$ cat src/rtl/led_hunt_game.sv
// LED hunt minigame: the operator must name the lit LED index ROUNDS times in a row.
// All outputs are registered; the mode FSM decodes random_led and blanks LEDs on game_led_off.
module led_hunt_game #(
  parameter int unsigned CLK_PER_TICK = 50_000_000,
  parameter int unsigned GAP_TICKS    = 1,
  parameter int unsigned ROUNDS       = 3
) (
  input  logic       clk,
  input  logic       reset,
  input  logic       enable_game,
  input  logic       btnC,
  input  logic [3:0] guess,
  output logic [3:0] random_led,
  output logic       game_led_off,
  output logic       game_done,
  output logic [3:0] streak
);

  localparam int unsigned CycW  = (CLK_PER_TICK > 1) ? $clog2(CLK_PER_TICK) : 1;
  localparam int unsigned TickW = (GAP_TICKS > 1) ? $clog2(GAP_TICKS) : 1;

  localparam logic [CycW-1:0]  CycLast  = CycW'(CLK_PER_TICK - 1);
  localparam logic [TickW-1:0] TickLast = TickW'(GAP_TICKS - 1);
  localparam logic [CycW-1:0]  CycOne   = CycW'(1);
  localparam logic [TickW-1:0] TickOne  = TickW'(1);
  localparam logic [3:0]       RoundsL  = 4'(ROUNDS);
  localparam logic [15:0]      LfsrSeed = 16'hACE1;

  typedef enum logic [1:0] {
    StIdle,
    StShow,
    StGap,
    StDone
  } state_e;

  state_e           state_q;
  logic [15:0]      lfsr_q;
  logic [15:0]      lfsr_d;
  logic             btn_q;
  logic [3:0]       prev_q;
  logic [CycW-1:0]  cyc_q;
  logic [TickW-1:0] tick_q;
  logic [3:0]       random_led_q;
  logic [3:0]       streak_q;
  logic             led_off_q;
  logic             done_q;

  logic             press;
  logic             hit;
  logic             last_round;
  logic             gap_end;
  logic [3:0]       raw_t;
  logic [3:0]       draw_t;
  logic [3:0]       streak_inc;

  // Target draw: fold 15 onto 0, then bump past the previous target so it never repeats.
  always_comb begin
    lfsr_d = {lfsr_q[0] ^ lfsr_q[2] ^ lfsr_q[3] ^ lfsr_q[5], lfsr_q[15:1]};
    raw_t  = (lfsr_q[3:0] == 4'd15) ? 4'd0 : lfsr_q[3:0];
    draw_t = raw_t;
    if (raw_t == prev_q) begin
      draw_t = (raw_t == 4'd14) ? 4'd0 : raw_t + 4'd1;
    end
  end

  // btn_q tracks btnC in every state, so a press held over from before SHOW never submits.
  assign press      = btnC & ~btn_q;
  assign hit        = (guess == random_led_q) && (guess != 4'd15);
  assign streak_inc = streak_q + 4'd1;
  assign last_round = (streak_inc == RoundsL);
  assign gap_end    = (cyc_q == CycLast) && (tick_q == TickLast);

  always_ff @(posedge clk) begin
    if (!reset) begin
      state_q      <= StIdle;
      lfsr_q       <= LfsrSeed;
      btn_q        <= 1'b0;
      prev_q       <= 4'd0;
      cyc_q        <= '0;
      tick_q       <= '0;
      random_led_q <= 4'd0;
      streak_q     <= 4'd0;
      led_off_q    <= 1'b1;
      done_q       <= 1'b0;
    end else begin
      lfsr_q <= lfsr_d;
      btn_q  <= btnC;
      done_q <= 1'b0;

      unique case (state_q)
        StIdle: begin
          random_led_q <= 4'd0;
          led_off_q    <= 1'b1;
          if (enable_game) begin
            state_q      <= StShow;
            random_led_q <= draw_t;
            prev_q       <= draw_t;
            streak_q     <= 4'd0;
            led_off_q    <= 1'b0;
          end
        end

        StShow: begin
          if (!enable_game) begin
            state_q      <= StIdle;
            random_led_q <= 4'd0;
            led_off_q    <= 1'b1;
          end else if (press) begin
            led_off_q <= 1'b1;
            cyc_q     <= '0;
            tick_q    <= '0;
            if (hit && last_round) begin
              state_q  <= StDone;
              streak_q <= RoundsL;
              done_q   <= 1'b1;
            end else begin
              state_q      <= StGap;
              streak_q     <= hit ? streak_inc : 4'd0;
              random_led_q <= draw_t;
              prev_q       <= draw_t;
            end
          end
        end

        StGap: begin
          if (!enable_game) begin
            state_q      <= StIdle;
            random_led_q <= 4'd0;
            led_off_q    <= 1'b1;
            cyc_q        <= '0;
            tick_q       <= '0;
          end else if (gap_end) begin
            state_q   <= StShow;
            led_off_q <= 1'b0;
            cyc_q     <= '0;
            tick_q    <= '0;
          end else if (cyc_q == CycLast) begin
            cyc_q  <= '0;
            tick_q <= tick_q + TickOne;
          end else begin
            cyc_q <= cyc_q + CycOne;
          end
        end

        StDone: begin
          state_q      <= StIdle;
          random_led_q <= 4'd0;
          led_off_q    <= 1'b1;
        end

        default: begin
          state_q <= StIdle;
        end
      endcase
    end
  end

  assign random_led   = random_led_q;
  assign game_led_off = led_off_q;
  assign game_done    = done_q;
  assign streak       = streak_q;

endmodule

$ cat config.mk
export PLATFORM = asap7
export DESIGN_NAME = led_hunt_game
export DESIGN_NICKNAME = d
export VERILOG_FILES = /design/src/rtl/led_hunt_game.sv
export SDC_FILE = /design/constraint.sdc
export NUM_CORES = 1
export LEC_CHECK = 0
export BUFFER_PORTS_ARGS = -buffer_cell BUFx2_ASAP7_75t_R
export CAP_MARGIN = 10
export CORE_UTILIZATION = 35
export CORNER = TC
export CTS_BUF_LIST = BUFx2_ASAP7_75t_R BUFx4_ASAP7_75t_R BUFx8_ASAP7_75t_R
export DETAILED_ROUTE_END_ITERATION = 8
export SLEW_MARGIN = 20
export SYNTH_ARGS = -nofsm -noshare
export SYNTH_HDL_FRONTEND = slang
export SYNTH_SLANG_ARGS = --single-unit
$ cat constraint.sdc
# times in ps, capacitances in fF
create_clock -name clk -period 760 [get_ports clk]
set_input_delay 152 -clock clk [delete_from_list [all_inputs] [get_ports clk]]
set_output_delay 152 -clock clk [all_outputs]
set_load 1 [all_outputs]
==> results of run 1 <==
worst max path at each step:
stage	end	cells after the start	slack, ps
6_report	cyc_q[18]$_SDFFE_PN0P_	7	405
5_1_grt	cyc_q[19]$_SDFFE_PN0P_	6	397
4_1_cts	cyc_q[18]$_SDFFE_PN0P_	7	407
3_5_place_dp	cyc_q[18]$_SDFFE_PN0P_	7	341
3_3_place_gp	cyc_q[18]$_SDFFE_PN0P_	7	343
2_1_floorplan	cyc_q[18]$_SDFFE_PN0P_	7	385
state kept, by name, summed over array words and instances, names as in the netlist:
register / flops
tick_q: 1
random_led: 4
game_led_off: 1
lfsr_q: 16
streak: 4
btn_q: 1
game_done: 1
cyc_q: 26
state_q: 2
prev_q: 4
worst register-to-register path, stage by stage (launching register included):
cell and delay, ps:
DFFHQNx1_ASAP7_75t_R 72, OR3x1_ASAP7_75t_R 52, OR5x1_ASAP7_75t_R 67, OR3x1_ASAP7_75t_R 52, OR4x1_ASAP7_75t_R 46, XOR2x2_ASAP7_75t_R 36, AND2x4_ASAP7_75t_R 18
layout make-up:
class	instances	area, sq um	area share
Inverter	31	1.36	0.0287
Timing Repair Buffer	17	1.24	0.0262
Clock buffer	10	1.09	0.0231
Clock inverter	6	0.467	0.00987
Multi-Input combinational cell	218	23.3	0.493
Tap cell	80	2.33	0.0493
Sequential cell	60	17.5	0.370
report_power, final:
part / total (W) / switching (W) / leakage [nW] / internal, W
clock network: 0.0000647 / 0.0000359 / 1.82 / 0.0000288
logic: 0.0000193 / 0.0000101 / 25.5 / 0.00000921
registers: 0.0000993 / 0.00000301 / 13.3 / 0.0000963
logic make-up after synthesis:
group,share of synthesized area
simple gates,0.289
flops,0.405
xor+xnor,0.0890
buf+inv,0.0566
compound gates,0.161
routing by layer:
metal  vias up  wire (um)
M1        1152          -
M5           0         16
M6           0          0
M2        1486        328
M7           -          0
M4          15         22
M3          65        294
metrics by stage:
step	total power [W]	util	hold WS, ps	cell area, sq um
after floorplan	0.000120	-	45.7	43.2
after global placement	0.000122	0.382	46.2	45.7
after detailed placement	0.000122	0.382	46.0	45.7
after CTS	0.000185	0.395	43.3	47.3
after global routing	0.000189	0.395	44.3	47.3
final	0.000183	0.395	43.5	47.3
synth_stat cells:
library cell	instances
AND2x2_ASAP7_75t_R	29
OR2x2_ASAP7_75t_R	7
NOR2x1_ASAP7_75t_R	20
OR5x1_ASAP7_75t_R	5
AOI211x1_ASAP7_75t_R	1
AND5x1_ASAP7_75t_R	3
AO32x2_ASAP7_75t_R	1
BUFx3_ASAP7_75t_R	5
OR4x1_ASAP7_75t_R	11
OR3x1_ASAP7_75t_R	17
NAND2x1_ASAP7_75t_R	17
OA211x2_ASAP7_75t_R	12
AO211x2_ASAP7_75t_R	1
AND2x4_ASAP7_75t_R	2
XNOR2x2_ASAP7_75t_R	5
AO221x1_ASAP7_75t_R	4
DFFHQNx1_ASAP7_75t_R	60
OA21x2_ASAP7_75t_R	4
AO22x1_ASAP7_75t_R	1
AND3x1_ASAP7_75t_R	17
AND4x1_ASAP7_75t_R	6
NOR3x1_ASAP7_75t_R	1
INVx1_ASAP7_75t_R	31
AOI21x1_ASAP7_75t_R	2
BUFx2_ASAP7_75t_R	9
AO21x1_ASAP7_75t_R	15
OAI21x1_ASAP7_75t_R	8
AO32x1_ASAP7_75t_R	7
AOI221x1_ASAP7_75t_R	3
XOR2x2_ASAP7_75t_R	19
==> results.env, run 1 <==
PLACE.DETAILED.INSTANCES=406
MAX-VDD-IR-DROP_V=0.00159
ROUTE.DETAILED.DRC=0
GRT_START_MAX_NET_PINS=34
PATH_DELAY_FAMILY='simple AND/OR/NAND/NOR gates'
ROUTE.ANTENNA.REMAINING_NETS=0
CRIT_START='enable_game'
GRT_FIRST_PASS_WIRELENGTH_UM=1130
DIE_HEIGHT_UM=13.1
POWER_DENSITY_mW_PER_MM2=3880
NUM_ANTENNA_CELLS=0
SYNTH.AREA.TOP_CELLS='DFFHQNx1_ASAP7_75t_R, XOR2x2_ASAP7_75t_R, AND2x2_ASAP7_75t_R'
CAPTURE_POINT_OF_THE_WORST_REG_TO_REG_PATH='cyc_q[19]$_SDFFE_PN0P_'
WL_PER_CELL_UM=1.57
WORSTPATHREQUIRED_PS=808
AGGREGATE_GLOBAL_ROUTING_OVERFLOW=0
CTS_INSERTED_BUFFERS=9
SYNTHDOMINANTCELLAREASHARE=0.405
TIMING.CLOCK.SKEW_PS=3.19
CTS_RESIZED=0
NUMPORTBUFFERS=17
SETUP_SLACK_PS=405
MAX_FREQ_GHz=2.81
SETUP_TNS_PS=0
SHARE_OF_POST_ROUTE_CELLS_WITH_DRIVE_STRENGTH_ABOVE_1=0.330
CTS.PATH.MAX_BUFFERS=2
COMMONEST_NON_FILL_NON_TAP_CELLS_IN_THE_LAYOUT='DFFHQNx1_ASAP7_75t_R, INVx1_ASAP7_75t_R, AND2x2_ASAP7_75t_R'
HOLD_PATH_CLASS='flip-flop to flip-flop'
VIAS=2718
IO_PINS=18
CTS.SINKS=60
SLEW_HEADROOM=0.617
HPWL_UM=465
USE_M2=0.124
NETS=345
SYNTH_NETS=331
SYN_AREA_PER_CELL_SQ_UM=0.134
WORSTHOLDPATHCELLS=1
NETLIST_INSTANCES=323
SETUP_VIOLATIONS=0
GRT_UTIL_M4=0.0118
MIN_DELAY_ENDPOINT='lfsr_q[5]$_SDFF_PN1_'
GP_CONGESTION=0.505
CHIPWIDTH_UM=13.1
GR-MAX-USAGE-LAYER='M2'
MOST_FREQUENT_STANDARD_CELL_IN_THE_LAYOUT_EXCLUDING_FILL_AND_TAP_CELLS='DFFHQNx1_ASAP7_75t_R'
FINAL_PERIOD_MINUS_WORST_SETUP_SLACK_PS=355
INITIAL_CORE_UTIL=0.362
CTS-HOLD-FIX-BUFFERS=0
CLKLATENCYLATEPIN_PS=61
YOSYS_WARNINGS=1
SYNTH-SEQ-AREA-SHARE=0.405
DESIGN.DIE.AREA_SQ_UM=172
PLACE_WS_PS=341
CLOCKROOTBUFFER='BUFx4_ASAP7_75t_R'
POST-CTS-SETUP-BUFFERS=0
POSTSYNTHREGISTERBITS=60
TOTAL_WIRE_LENGTH_AFTER_DETAILED_ROUTING_UM=661
MAXIMUM_FANOUT_ALONG_THE_WORST_PATH=10
GRT_SETUP_UNREPAIRED='false'
CRITICAL_PATH_ARRIVAL_PS=403
LAYOUT.FILLER_CELLS=568
FINAL.PERIOD_UTILIZATION=0.467
SYN-CELL-AREA_SQ_UM=43.2
GROUTE.LAYER.M3.USAGE=0.0843
FINAL_HOLD_VIOL_COUNT=0
SYNTHDOMINANTAREACELLTYPE='DFFHQNx1_ASAP7_75t_R'
WORSTPATHCELLLIST='BUFx2 > INVx1 > OR4x1 > AO21x1 > OR5x1 > XOR2x2 > AND2x4'
SYN_TO_FINAL_GROWTH_PCT=9.34
ROUTED_VIA_DENSITY=6.44
CRITPATHMAXSTAGEDELAY_PS=56
WORST_SLEW_PIN_SLEW_PS=122
STATUS='finished clean'
CRITPATHSLOWESTCELL='OR5x1_ASAP7_75t_R'
REG2REG_SETUP_SLACK_PS=407
FINISH.CELL_COUNT_WITHOUT_FILLERS=422
POWER.LEAKAGE_nW=40.6
ROWS=40
NUMBER_OF_LIBRARY_CELL_TYPES_MAPPED_BY_SYNTHESIS=30
COREAREA_SQ_UM=120
VIAS_IN_THE_FIRST_GLOBAL_ROUTE=2529
DRV_SLEW=0
CTSHTREEMAXLEVEL=3
RR_WORST_DEPTH=6
MAXCAPVIOLCOUNT=0
WORST_SETUP_PATH_START_KIND='input pin'
CTS.CLK_SLEW.WORST_PATHS_PS=21
TIMING.HOLD.WORST.START='lfsr_q[6]$_SDFF_PN1_'
DRTITER0DRC=43
TRACK_USAGE=0.0488
DRT-PASS1-ITER-COUNT=2
WORSTSETUPENDPOINTTYPE='flip-flop'
RR_STARTPOINT='cyc_q[9]$_SDFFE_PN0P_'
CTS_TREE='built'
TIMING_WORST_SETUP_PATH_TYPE='input pin to flip-flop'
CRIT_BUF_INV=2
Note: power is estimated with default switching activity, not from simulation.
==> inputs of run 2 (changes only) <==
--- a/config.mk
+++ b/config.mk
@@ -5,6 +5,7 @@
 export SDC_FILE = /design/constraint.sdc
 export NUM_CORES = 1
 export LEC_CHECK = 0
+export ABC_AREA = 1
 export BUFFER_PORTS_ARGS = -buffer_cell BUFx2_ASAP7_75t_R
 export CAP_MARGIN = 10
 export CORE_UTILIZATION = 35
==> constraint.sdc (replaced) <==
# times in ps, capacitances in fF
create_clock -name clk -period 340 [get_ports clk]
set_input_delay 68 -clock clk [delete_from_list [all_inputs] [get_ports clk]]
set_output_delay 68 -clock clk [all_outputs]
set_load 1 [all_outputs]
==> run 2 against run 1 <==
Net effect: sequential power up 120%; sequential cell count unchanged; synthesized cell count rose by 29%; final cell count is 27% higher; hold slack lost 17 ps.
==> results.env, run 2 <==
CAPTURE_POINT_OF_THE_WORST_REG_TO_REG_PATH='cyc_q[20]$_SDFFE_PN0P_'  # was cyc_q[19]$_SDFFE_PN0P_
CRIT_START='cyc_q[0]$_SDFFE_PN0P_'  # was enable_game
FINAL_HOLD_VIOL_COUNT=0  # unchanged
INTERNAL_POWER_W=0.000293  # was 0.000134 W
LAYOUT.FILLER_CELLS=718  # was 568
DESIGN.DIE.AREA_SQ_UM=201  # was 172 sq um
ROUTED_VIA_DENSITY=6.00  # was 6.44
TIMING_WORST_SETUP_PATH_TYPE='flip-flop to flip-flop'  # was input pin to flip-flop
DRTITER0DRC=58  # was 43
SYNTHDOMINANTAREACELLTYPE='DFFHQNx1_ASAP7_75t_R'  # unchanged
NUMBER_OF_LIBRARY_CELL_TYPES_MAPPED_BY_SYNTHESIS=26  # was 30
LARGEST_REGISTER='cyc_q'  # unchanged
RR_WORST_DEPTH=9  # was 6
CHIPWIDTH_UM=14.2  # was 13.1 um
STDCELL_AREA_SQ_UM=56.8  # was 47.3 sq um
CRITICAL_PATH_ARRIVAL_PS=343  # was 403 ps
CTS-HOLD-FIX-BUFFERS=0  # unchanged
CTS.CLK_SLEW.WORST_PATHS_PS=21  # about the same
SYNTH-SEQ-AREA-SHARE=0.338  # was 0.405
SYN_TO_FINAL_GROWTH_PCT=9.72  # was 9.34%
ROUTE.DETAILED.DRC=0  # unchanged
YOSYS_WARNINGS=1  # unchanged
MAX_FREQ_GHz=3.36
IO_PINS=18  # unchanged
VIAS_IN_THE_FIRST_GLOBAL_ROUTE=3138  # was 2529
CTSHTREEMAXLEVEL=3  # unchanged
TOP_REGS='cyc_q (26), lfsr_q (16)'  # unchanged
ENDPOINT='cyc_q[20]$_SDFFE_PN0P_'  # was cyc_q[18]$_SDFFE_PN0P_
P_CLK_FRAC=0.324  # was 0.353
SWITCHING_SHARE=0.284  # was 0.267
P_COMB_FRAC=0.136  # was 0.105
HPWL_UM=638  # was 465 um
ROUTE.ANTENNA.REMAINING_NETS=0  # unchanged
CTS_INSERTED_BUFFERS=9  # unchanged
HOLD_WS_PS=26.6  # was 43.5 ps
DRT-PASS1-ITER-COUNT=4  # was 2
DPL-INSTANCE-AREA_SQ_UM=55.4  # was 45.7 sq um
POWER.LEAKAGE_nW=46.8  # was 40.6 nW
WORSTSETUPENDPOINTTYPE='flip-flop'  # unchanged
REG2REG_SETUP_SLACK_PS=42  # was 407 ps
MAXIMUM_FANOUT_ALONG_THE_WORST_PATH=10  # unchanged
COMMONEST_NON_FILL_NON_TAP_CELLS_IN_THE_LAYOUT='DFFHQNx1_ASAP7_75t_R, NOR2x1_ASAP7_75t_R, INVx1_ASAP7_75t_R'  # was DFFHQNx1_ASAP7_75t_R, INVx1_ASAP7_75t_R, AND2x2_ASAP7_75t_R
DIE_HEIGHT_UM=14.2  # was 13.1 um
SETUP_VIOLATIONS=0  # unchanged
MOST_FREQUENT_STANDARD_CELL_IN_THE_LAYOUT_EXCLUDING_FILL_AND_TAP_CELLS='DFFHQNx1_ASAP7_75t_R'  # unchanged
CTS_TREE='built'  # unchanged
WL_PER_CELL_UM=1.55  # was 1.57 um
WORST_SLEW_PIN_SLEW_PS=116  # was 122 ps
CLOCKROOTBUFFER='BUFx4_ASAP7_75t_R'  # unchanged
POST-LAYOUT-TOTAL-POWER_W=0.000409  # was 0.000183 W
MAX-VDD-IR-DROP_V=0.00150  # was 0.00159 V
SLEW_HEADROOM=0.639  # was 0.617
GP_CONGESTION=0.559  # was 0.505
SYNTH.AREA.TOP_CELLS='DFFHQNx1_ASAP7_75t_R, NOR2x1_ASAP7_75t_R, NAND2x1_ASAP7_75t_R'  # was DFFHQNx1_ASAP7_75t_R, XOR2x2_ASAP7_75t_R, AND2x2_ASAP7_75t_R
POST_SYNTH_MOST_FREQUENT_CELLS='DFFHQNx1_ASAP7_75t_R, NOR2x1_ASAP7_75t_R, INVx1_ASAP7_75t_R'  # was DFFHQNx1_ASAP7_75t_R, INVx1_ASAP7_75t_R, AND2x2_ASAP7_75t_R
AGGREGATE_GLOBAL_ROUTING_OVERFLOW=0  # unchanged
WORST_SETUP_PATH_START_KIND='flip-flop'  # was input pin
SYN-CELL-AREA_SQ_UM=51.8  # was 43.2 sq um
SYNTH_FLOP_CELL='DFFHQNx1_ASAP7_75t_R'  # unchanged
CTS.PATH.MAX_BUFFERS=2  # unchanged
POWER_SWITCHING_W=0.000116  # was 0.0000490 W
FINAL_PERIOD_MINUS_WORST_SETUP_SLACK_PS=298
SYNTH-ASYNC-RESET-RATIO=0  # unchanged
TOTAL_WIRE_LENGTH_AFTER_DETAILED_ROUTING_UM=829  # was 661 um
SHARE_OF_POST_ROUTE_CELLS_WITH_DRIVE_STRENGTH_ABOVE_1=0.234  # was 0.330
SYNTH_NETS=425  # was 331
RR_STARTPOINT='cyc_q[0]$_SDFFE_PN0P_'  # was cyc_q[9]$_SDFFE_PN0P_
SYNTHDOMINANTCELLAREASHARE=0.338  # was 0.405
CTS_RESIZED=0  # unchanged
CRITPATHMAXSTAGEDELAY_PS=71  # was 56 ps
SYNTH.MOST_COMMON_CELL='DFFHQNx1_ASAP7_75t_R'  # unchanged
STATUS='finished clean'  # unchanged
CLKLATENCYLATEPIN_PS=63  # was 61 ps
ROWS=44  # was 40
POSTSYNTHREGISTERBITS=60  # unchanged
WORSTPATHREQUIRED_PS=385  # was 808 ps
INITIAL_CORE_UTIL=0.360  # was 0.362
GRT_SETUP_UNREPAIRED='false'  # unchanged
SEQUENTIAL_FRACTION_OF_DESIGN_POWER=0.541  # was 0.542
COREAREA_SQ_UM=144  # was 120 sq um
FINAL.PERIOD_UTILIZATION=0.877
VIAS=3218  # was 2718
CTS.SINKS=60  # unchanged
NUMPORTBUFFERS=17  # unchanged
GRT_START_MAX_NET_PINS=28  # was 34
SYN_AREA_PER_CELL_SQ_UM=0.124  # was 0.134 sq um
GRT_FIRST_PASS_WIRELENGTH_UM=1390  # was 1130 um
NETS=452  # was 345
MAXCAPVIOLCOUNT=0  # unchanged
CRITPATHSLOWESTCELL='DFFHQNx1_ASAP7_75t_R'  # was OR5x1_ASAP7_75t_R
TRACK_USAGE=0.0549  # was 0.0488
TIMING.CLOCK.SKEW_PS=4.02  # was 3.19 ps
POWER_DENSITY_mW_PER_MM2=7200  # was 3880 mW/mm^2
SETUP_TNS_PS=0  # unchanged
NETLIST_INSTANCES=417  # was 323
WORSTPATHCELLLIST='NOR2x2 > NAND2x2 > NOR2x2 > NAND3x1 > OAI21x1 > BUFx3 > INVx2 > OAI21x1 > AOI21x1'  # was BUFx2 > INVx1 > OR4x1 > AO21x1 > OR5x1 > XOR2x2 > AND2x4
HOLD_PATH_CLASS='input pin to flip-flop'  # was flip-flop to flip-flop
TIMING.HOLD.WORST.START='btnC'  # was lfsr_q[6]$_SDFF_PN1_
POST-CTS-SETUP-BUFFERS=0  # unchanged
LARGEST_REGISTER_FF_COUNT=26  # unchanged
DRV_SLEW=0  # unchanged
NUM_ANTENNA_CELLS=0  # unchanged
FINISH.CELL_COUNT_WITHOUT_FILLERS=536  # was 422
PLACE.DETAILED.INSTANCES=521  # was 406
## run 2: changes by cell type after synthesis, sizes merged, moves of 8 or more
cell / previous run / this run
OA211: 12 / 0
NOR3: 1 / 10
AOI21: 2 / 33
OR3: 17 / 5
OAI21: 8 / 28
AND2: 31 / 17
AO32: 8 / 0
NAND2: 17 / 48
INV: 31 / 61
NOR2: 20 / 60
NAND3: 0 / 9
## run 2: cell type report
| type | instances | area [sq um] | share of cell area |
|---|---|---|---|
| multi-input combinational | 284 | 30.4 | 0.535 |
| sequential | 60 | 17.5 | 0.308 |
| inverter | 61 | 2.73 | 0.0480 |
| tap | 88 | 2.57 | 0.0452 |
| timing repair buffer | 28 | 2.26 | 0.0398 |
| clock buffer | 10 | 0.991 | 0.0175 |
| clock inverter | 5 | 0.350 | 0.00616 |
## run 2: per-layer routing
| metal | part of all wire | wire, um | track usage | up-vias |
|---|---|---|---|---|
| M1 | - | - | - | 1377 |
| M2 | 0.43 | 357 | 0.116 | 1748 |
| M3 | 0.49 | 409 | 0.111 | 75 |
| M4 | 0.054 | 45 | 0.0244 | 18 |
| M5 | 0.019 | 16 | 0.0153 | 0 |
| M6 | 0 | 0 | 0 | 0 |
| M7 | 0 | 0 | 0 | - |
## run 2: how the worst min path moves through the flow
stage                     slack, ps  cells past startpoint                    end
after global routing             22                      2       btn_q$_SDFF_PN0_
after global placement           47                      1  lfsr_q[11]$_SDFF_PN1_
after CTS                        25                      2       btn_q$_SDFF_PN0_
final                            27                      2       btn_q$_SDFF_PN0_
after floorplan                  46                      1  lfsr_q[10]$_SDFF_PN1_
after detailed placement         46                      1   lfsr_q[7]$_SDFF_PN1_
## run 2: critical path: cells and delay by family, from the launching register on
kind            cells  cell delay, ps
simple gates        4             103
flops               1              71
buf+inv             2              53
compound gates      3              49
## run 2: power by group through the flow
stage | logic (W) | clock network (W) | registers, W
floorplan | 0.0000503 | 0 | 0.000228
global placement | 0.0000557 | 0 | 0.000229
detailed placement | 0.0000560 | 0 | 0.000229
CTS | 0.0000562 | 0.000136 | 0.000221
global route | 0.0000588 | 0.000143 | 0.000221
finish | 0.0000555 | 0.000132 | 0.000221
## run 2: per-stage QoR
step | util | setup slack [ps]
2_1_floorplan | - | 53.4
3_3_place_gp | 0.386 | 41.6
3_5_place_dp | 0.386 | 37.9
4_1_cts | 0.395 | 44.1
5_1_grt | 0.395 | 32.0
6_report | 0.395 | 42.0
## run 2: cell families after synthesis
group | share of synthesized area
compound gates | 0.169
flops | 0.338
xor+xnor | 0.0806
simple gates | 0.338
buf+inv | 0.0746
==> inputs of run 3 (changes only) <==
==> constraint.sdc (replaced) <==
# times in ps, capacitances in fF
create_clock -name clk -period 340 [get_ports clk]
set_input_delay 34 -clock clk [delete_from_list [all_inputs] [get_ports clk]]
set_output_delay 34 -clock clk [all_outputs]
set_load 1 [all_outputs]
==> run 3 against run 2 <==
Net effect: hold slack got worse by 20 ps; clock skew fell by 0.12 ps; non-clock buffer count fell by 4; critical path depth fell by 1; fmax fell by 4.6%; sequential share of layout area rose by 0.12 points; final cell count fell by 0.56%; setup slack got worse by 14 ps; clock-buffer cell count fell by 1; clock power rose by 11%; highest routed layer unchanged.
==> results.env, run 3 (same netlist as run 2, synthesis figures left out) <==
WORSTSETUPENDPOINTTYPE='flip-flop'  # unchanged
CTSHTREEMAXLEVEL=3  # unchanged
P_COMB_FRAC=0.130  # was 0.136
CRIT_START='cyc_q[0]$_SDFFE_PN0P_'  # unchanged
ROUTE.ANTENNA.REMAINING_NETS=0  # unchanged
NUM_ANTENNA_CELLS=0  # unchanged
CRITICAL_PATH_ARRIVAL_PS=362  # was 343 ps
CRITPATHSLOWESTCELL='DFFHQNx1_ASAP7_75t_R'  # unchanged
WORST_SETUP_PATH_START_KIND='flip-flop'  # unchanged
DRV_SLEW=0  # unchanged
VIAS_IN_THE_FIRST_GLOBAL_ROUTE=3086  # was 3138
ROUTE.DETAILED.DRC=0  # unchanged
STATUS='finished clean'  # unchanged
INITIAL_CORE_UTIL=0.360  # unchanged
VIAS=3187  # was 3218
NUMPORTBUFFERS=17  # unchanged
POWER.LEAKAGE_nW=46.3  # was 46.8 nW
TIMING.CLOCK.SKEW_PS=3.90  # was 4.02 ps
MOST_FREQUENT_STANDARD_CELL_IN_THE_LAYOUT_EXCLUDING_FILL_AND_TAP_CELLS='DFFHQNx1_ASAP7_75t_R'  # unchanged
CTS_RESIZED=0  # unchanged
SYN_TO_FINAL_GROWTH_PCT=9.30  # was 9.72%
WORSTPATHCELLLIST='NOR2x2 > NAND2x2 > NOR2x2 > NAND3x1 > OAI21x1 > AO21x1 > BUFx3 > NOR2x1'  # was NOR2x2 > NAND2x2 > NOR2x2 > NAND3x1 > OAI21x1 > BUFx3 > INVx2 > OAI21x1 > AOI21x1
POWER_DENSITY_mW_PER_MM2=7440  # was 7200 mW/mm^2
TIMING_WORST_SETUP_PATH_TYPE='flip-flop to flip-flop'  # unchanged
ENDPOINT='cyc_q[5]$_SDFFE_PN0P_'  # was cyc_q[20]$_SDFFE_PN0P_
COMMONEST_NON_FILL_NON_TAP_CELLS_IN_THE_LAYOUT='DFFHQNx1_ASAP7_75t_R, NOR2x1_ASAP7_75t_R, INVx1_ASAP7_75t_R'  # unchanged
SWITCHING_SHARE=0.301  # was 0.284
GRT_FIRST_PASS_WIRELENGTH_UM=1360  # was 1390 um
P_CLK_FRAC=0.346  # was 0.324
HPWL_UM=631  # was 638 um
MAXIMUM_FANOUT_ALONG_THE_WORST_PATH=17  # was 10
MAX_FREQ_GHz=3.20  # was 3.36 GHz
CTS_TREE='built'  # unchanged
CTS_INSERTED_BUFFERS=9  # unchanged
SLEW_HEADROOM=0.640  # was 0.639
RR_STARTPOINT='cyc_q[0]$_SDFFE_PN0P_'  # unchanged
TIMING.HOLD.WORST.START='reset'  # was btnC
ROWS=44  # unchanged
POST-LAYOUT-TOTAL-POWER_W=0.000421  # was 0.000409 W
WL_PER_CELL_UM=1.52  # was 1.55 um
CLKLATENCYLATEPIN_PS=63  # about the same
REG2REG_SETUP_SLACK_PS=28  # was 42 ps
GRT_SETUP_UNREPAIRED='false'  # unchanged
CTS.PATH.MAX_BUFFERS=2  # unchanged
LARGEST_REGISTER_FF_COUNT=26  # unchanged
NETS=448  # was 452
SETUP_TNS_PS=0  # unchanged
GP_CONGESTION=0.554  # was 0.559
ROUTE.M4.WL_UM=50  # was 45 um
TRACK_USAGE=0.0535  # was 0.0549
CHIPWIDTH_UM=14.2  # unchanged
TOP_REGS='cyc_q (26), lfsr_q (16)'  # unchanged
LARGEST_REGISTER='cyc_q'  # unchanged
HOLD_PATH_CLASS='input pin to flip-flop'  # unchanged
RR_WORST_DEPTH=8  # was 9
MAX-VDD-IR-DROP_V=0.00186  # was 0.00150 V
SEQUENTIAL_FRACTION_OF_DESIGN_POWER=0.524  # was 0.541
ROUTED_VIA_DENSITY=5.98  # was 6.00
DESIGN.DIE.AREA_SQ_UM=201  # unchanged
ROUTE.M3.WL_UM=399  # was 409 um
CTS-HOLD-FIX-BUFFERS=1  # was 0
IO_PINS=18  # unchanged
CLOCKROOTBUFFER='BUFx4_ASAP7_75t_R'  # unchanged
SETUP_VIOLATIONS=0  # unchanged
CPMOSTUSEDCELL='NOR2x2_ASAP7_75t_R'
TOTAL_WIRE_LENGTH_AFTER_DETAILED_ROUTING_UM=811  # was 829 um
FINAL_HOLD_VIOL_COUNT=0  # unchanged
MAXCAPVIOLCOUNT=0  # unchanged
DRTITER0DRC=57  # was 58
POWER_SWITCHING_W=0.000127  # was 0.000116 W
COREAREA_SQ_UM=144  # unchanged
FINAL_PERIOD_MINUS_WORST_SETUP_SLACK_PS=312  # was 298 ps
SHARE_OF_POST_ROUTE_CELLS_WITH_DRIVE_STRENGTH_ABOVE_1=0.229  # was 0.234
CTS.SINKS=60  # unchanged
DRT-PASS1-ITER-COUNT=3  # was 4
AGGREGATE_GLOBAL_ROUTING_OVERFLOW=0  # unchanged
INTERNAL_POWER_W=0.000294  # was 0.000293 W
CTS.CLK_SLEW.WORST_PATHS_PS=23  # was 21 ps
STDCELL_AREA_SQ_UM=56.6  # was 56.8 sq um
CRITPATHMAXSTAGEDELAY_PS=71  # about the same
WORST_SLEW_PIN_SLEW_PS=115  # was 116 ps
DIE_HEIGHT_UM=14.2  # unchanged
CAPTURE_POINT_OF_THE_WORST_REG_TO_REG_PATH='cyc_q[5]$_SDFFE_PN0P_'  # was cyc_q[20]$_SDFFE_PN0P_
DETAIL_ROUTE.WIRELENGTH.M2_UM=343  # was 357 um
FINAL.PERIOD_UTILIZATION=0.919  # was 0.877
POST-CTS-SETUP-BUFFERS=0  # unchanged
GRT_START_MAX_NET_PINS=28  # unchanged
DPL-INSTANCE-AREA_SQ_UM=55.0  # was 55.4 sq um
WORSTPATHREQUIRED_PS=389  # was 385 ps
## run 3: cell types whose count changed in the layout (fill, tap and decap cells not counted)
cell                before  now
INVx2_ASAP7_75t_R        7    4
INVx3_ASAP7_75t_R        0    3
BUFx6f_ASAP7_75t_R       1    0
BUFx3_ASAP7_75t_R       10    6
INVx6_ASAP7_75t_R        0    2
## run 3: layer usage
metal,vias to the layer above,track usage,part of all wire
M1,1370,-,-
M2,1716,0.115,0.42
M3,88,0.109,0.49
M4,13,0.0197,0.062
M5,0,0.0168,0.022
M6,0,0,0
M7,-,0,0
## run 3: layout make-up
cell class | instances | area (sq um)
fillers | 686 | 87.1
multi-input cells | 284 | 30.4
flip-flops and latches | 60 | 17.5
inverters | 61 | 2.73
well taps | 88 | 2.57
repair buffers | 24 | 1.84
clock buffers | 9 | 0.919
clock inverters | 7 | 0.627
## run 3: worst min-delay path by stage
stage | end | slack, ps | cells past startpoint
after detailed placement | lfsr_q[10]$_SDFF_PN1_ | 46 | 1
after CTS | lfsr_q[10]$_SDFF_PN1_ | 4 | 2
after global placement | lfsr_q[10]$_SDFF_PN1_ | 46 | 1
after global routing | lfsr_q[0]$_SDFF_PN1_ | 5 | 2
final | lfsr_q[10]$_SDFF_PN1_ | 6 | 2
after floorplan | btn_q$_SDFF_PN0_ | 41 | 1
## run 3: worst max-delay path: cells and delay by family, from the launching register on
family                 cells  cell delay, ps
DFF                        1              71
buffers and inverters      1              40
AOI/OAI and AO/OA          2              61
and+or+nand+nor            5             116
## run 3: power groups by stage
stage,registers [W],clock network [W],logic (W)
global route,0.000221,0.000158,0.0000579
CTS,0.000221,0.000150,0.0000554
global placement,0.000229,0,0.0000546
detailed placement,0.000229,0,0.0000551
finish,0.000221,0.000146,0.0000548
floorplan,0.000228,0,0.0000503
## run 3: through the flow
step           cells  setup WS (ps)   util  hold slack, ps
2_1_floorplan    417           53.4      -            41.1
3_3_place_gp     516           36.1  0.382            46.4
3_5_place_dp     516           30.7  0.382            46.3
4_1_cts          533           30.1  0.394            3.72
5_1_grt          533           16.8  0.394            5.04
6_report         533           27.6  0.394            6.20
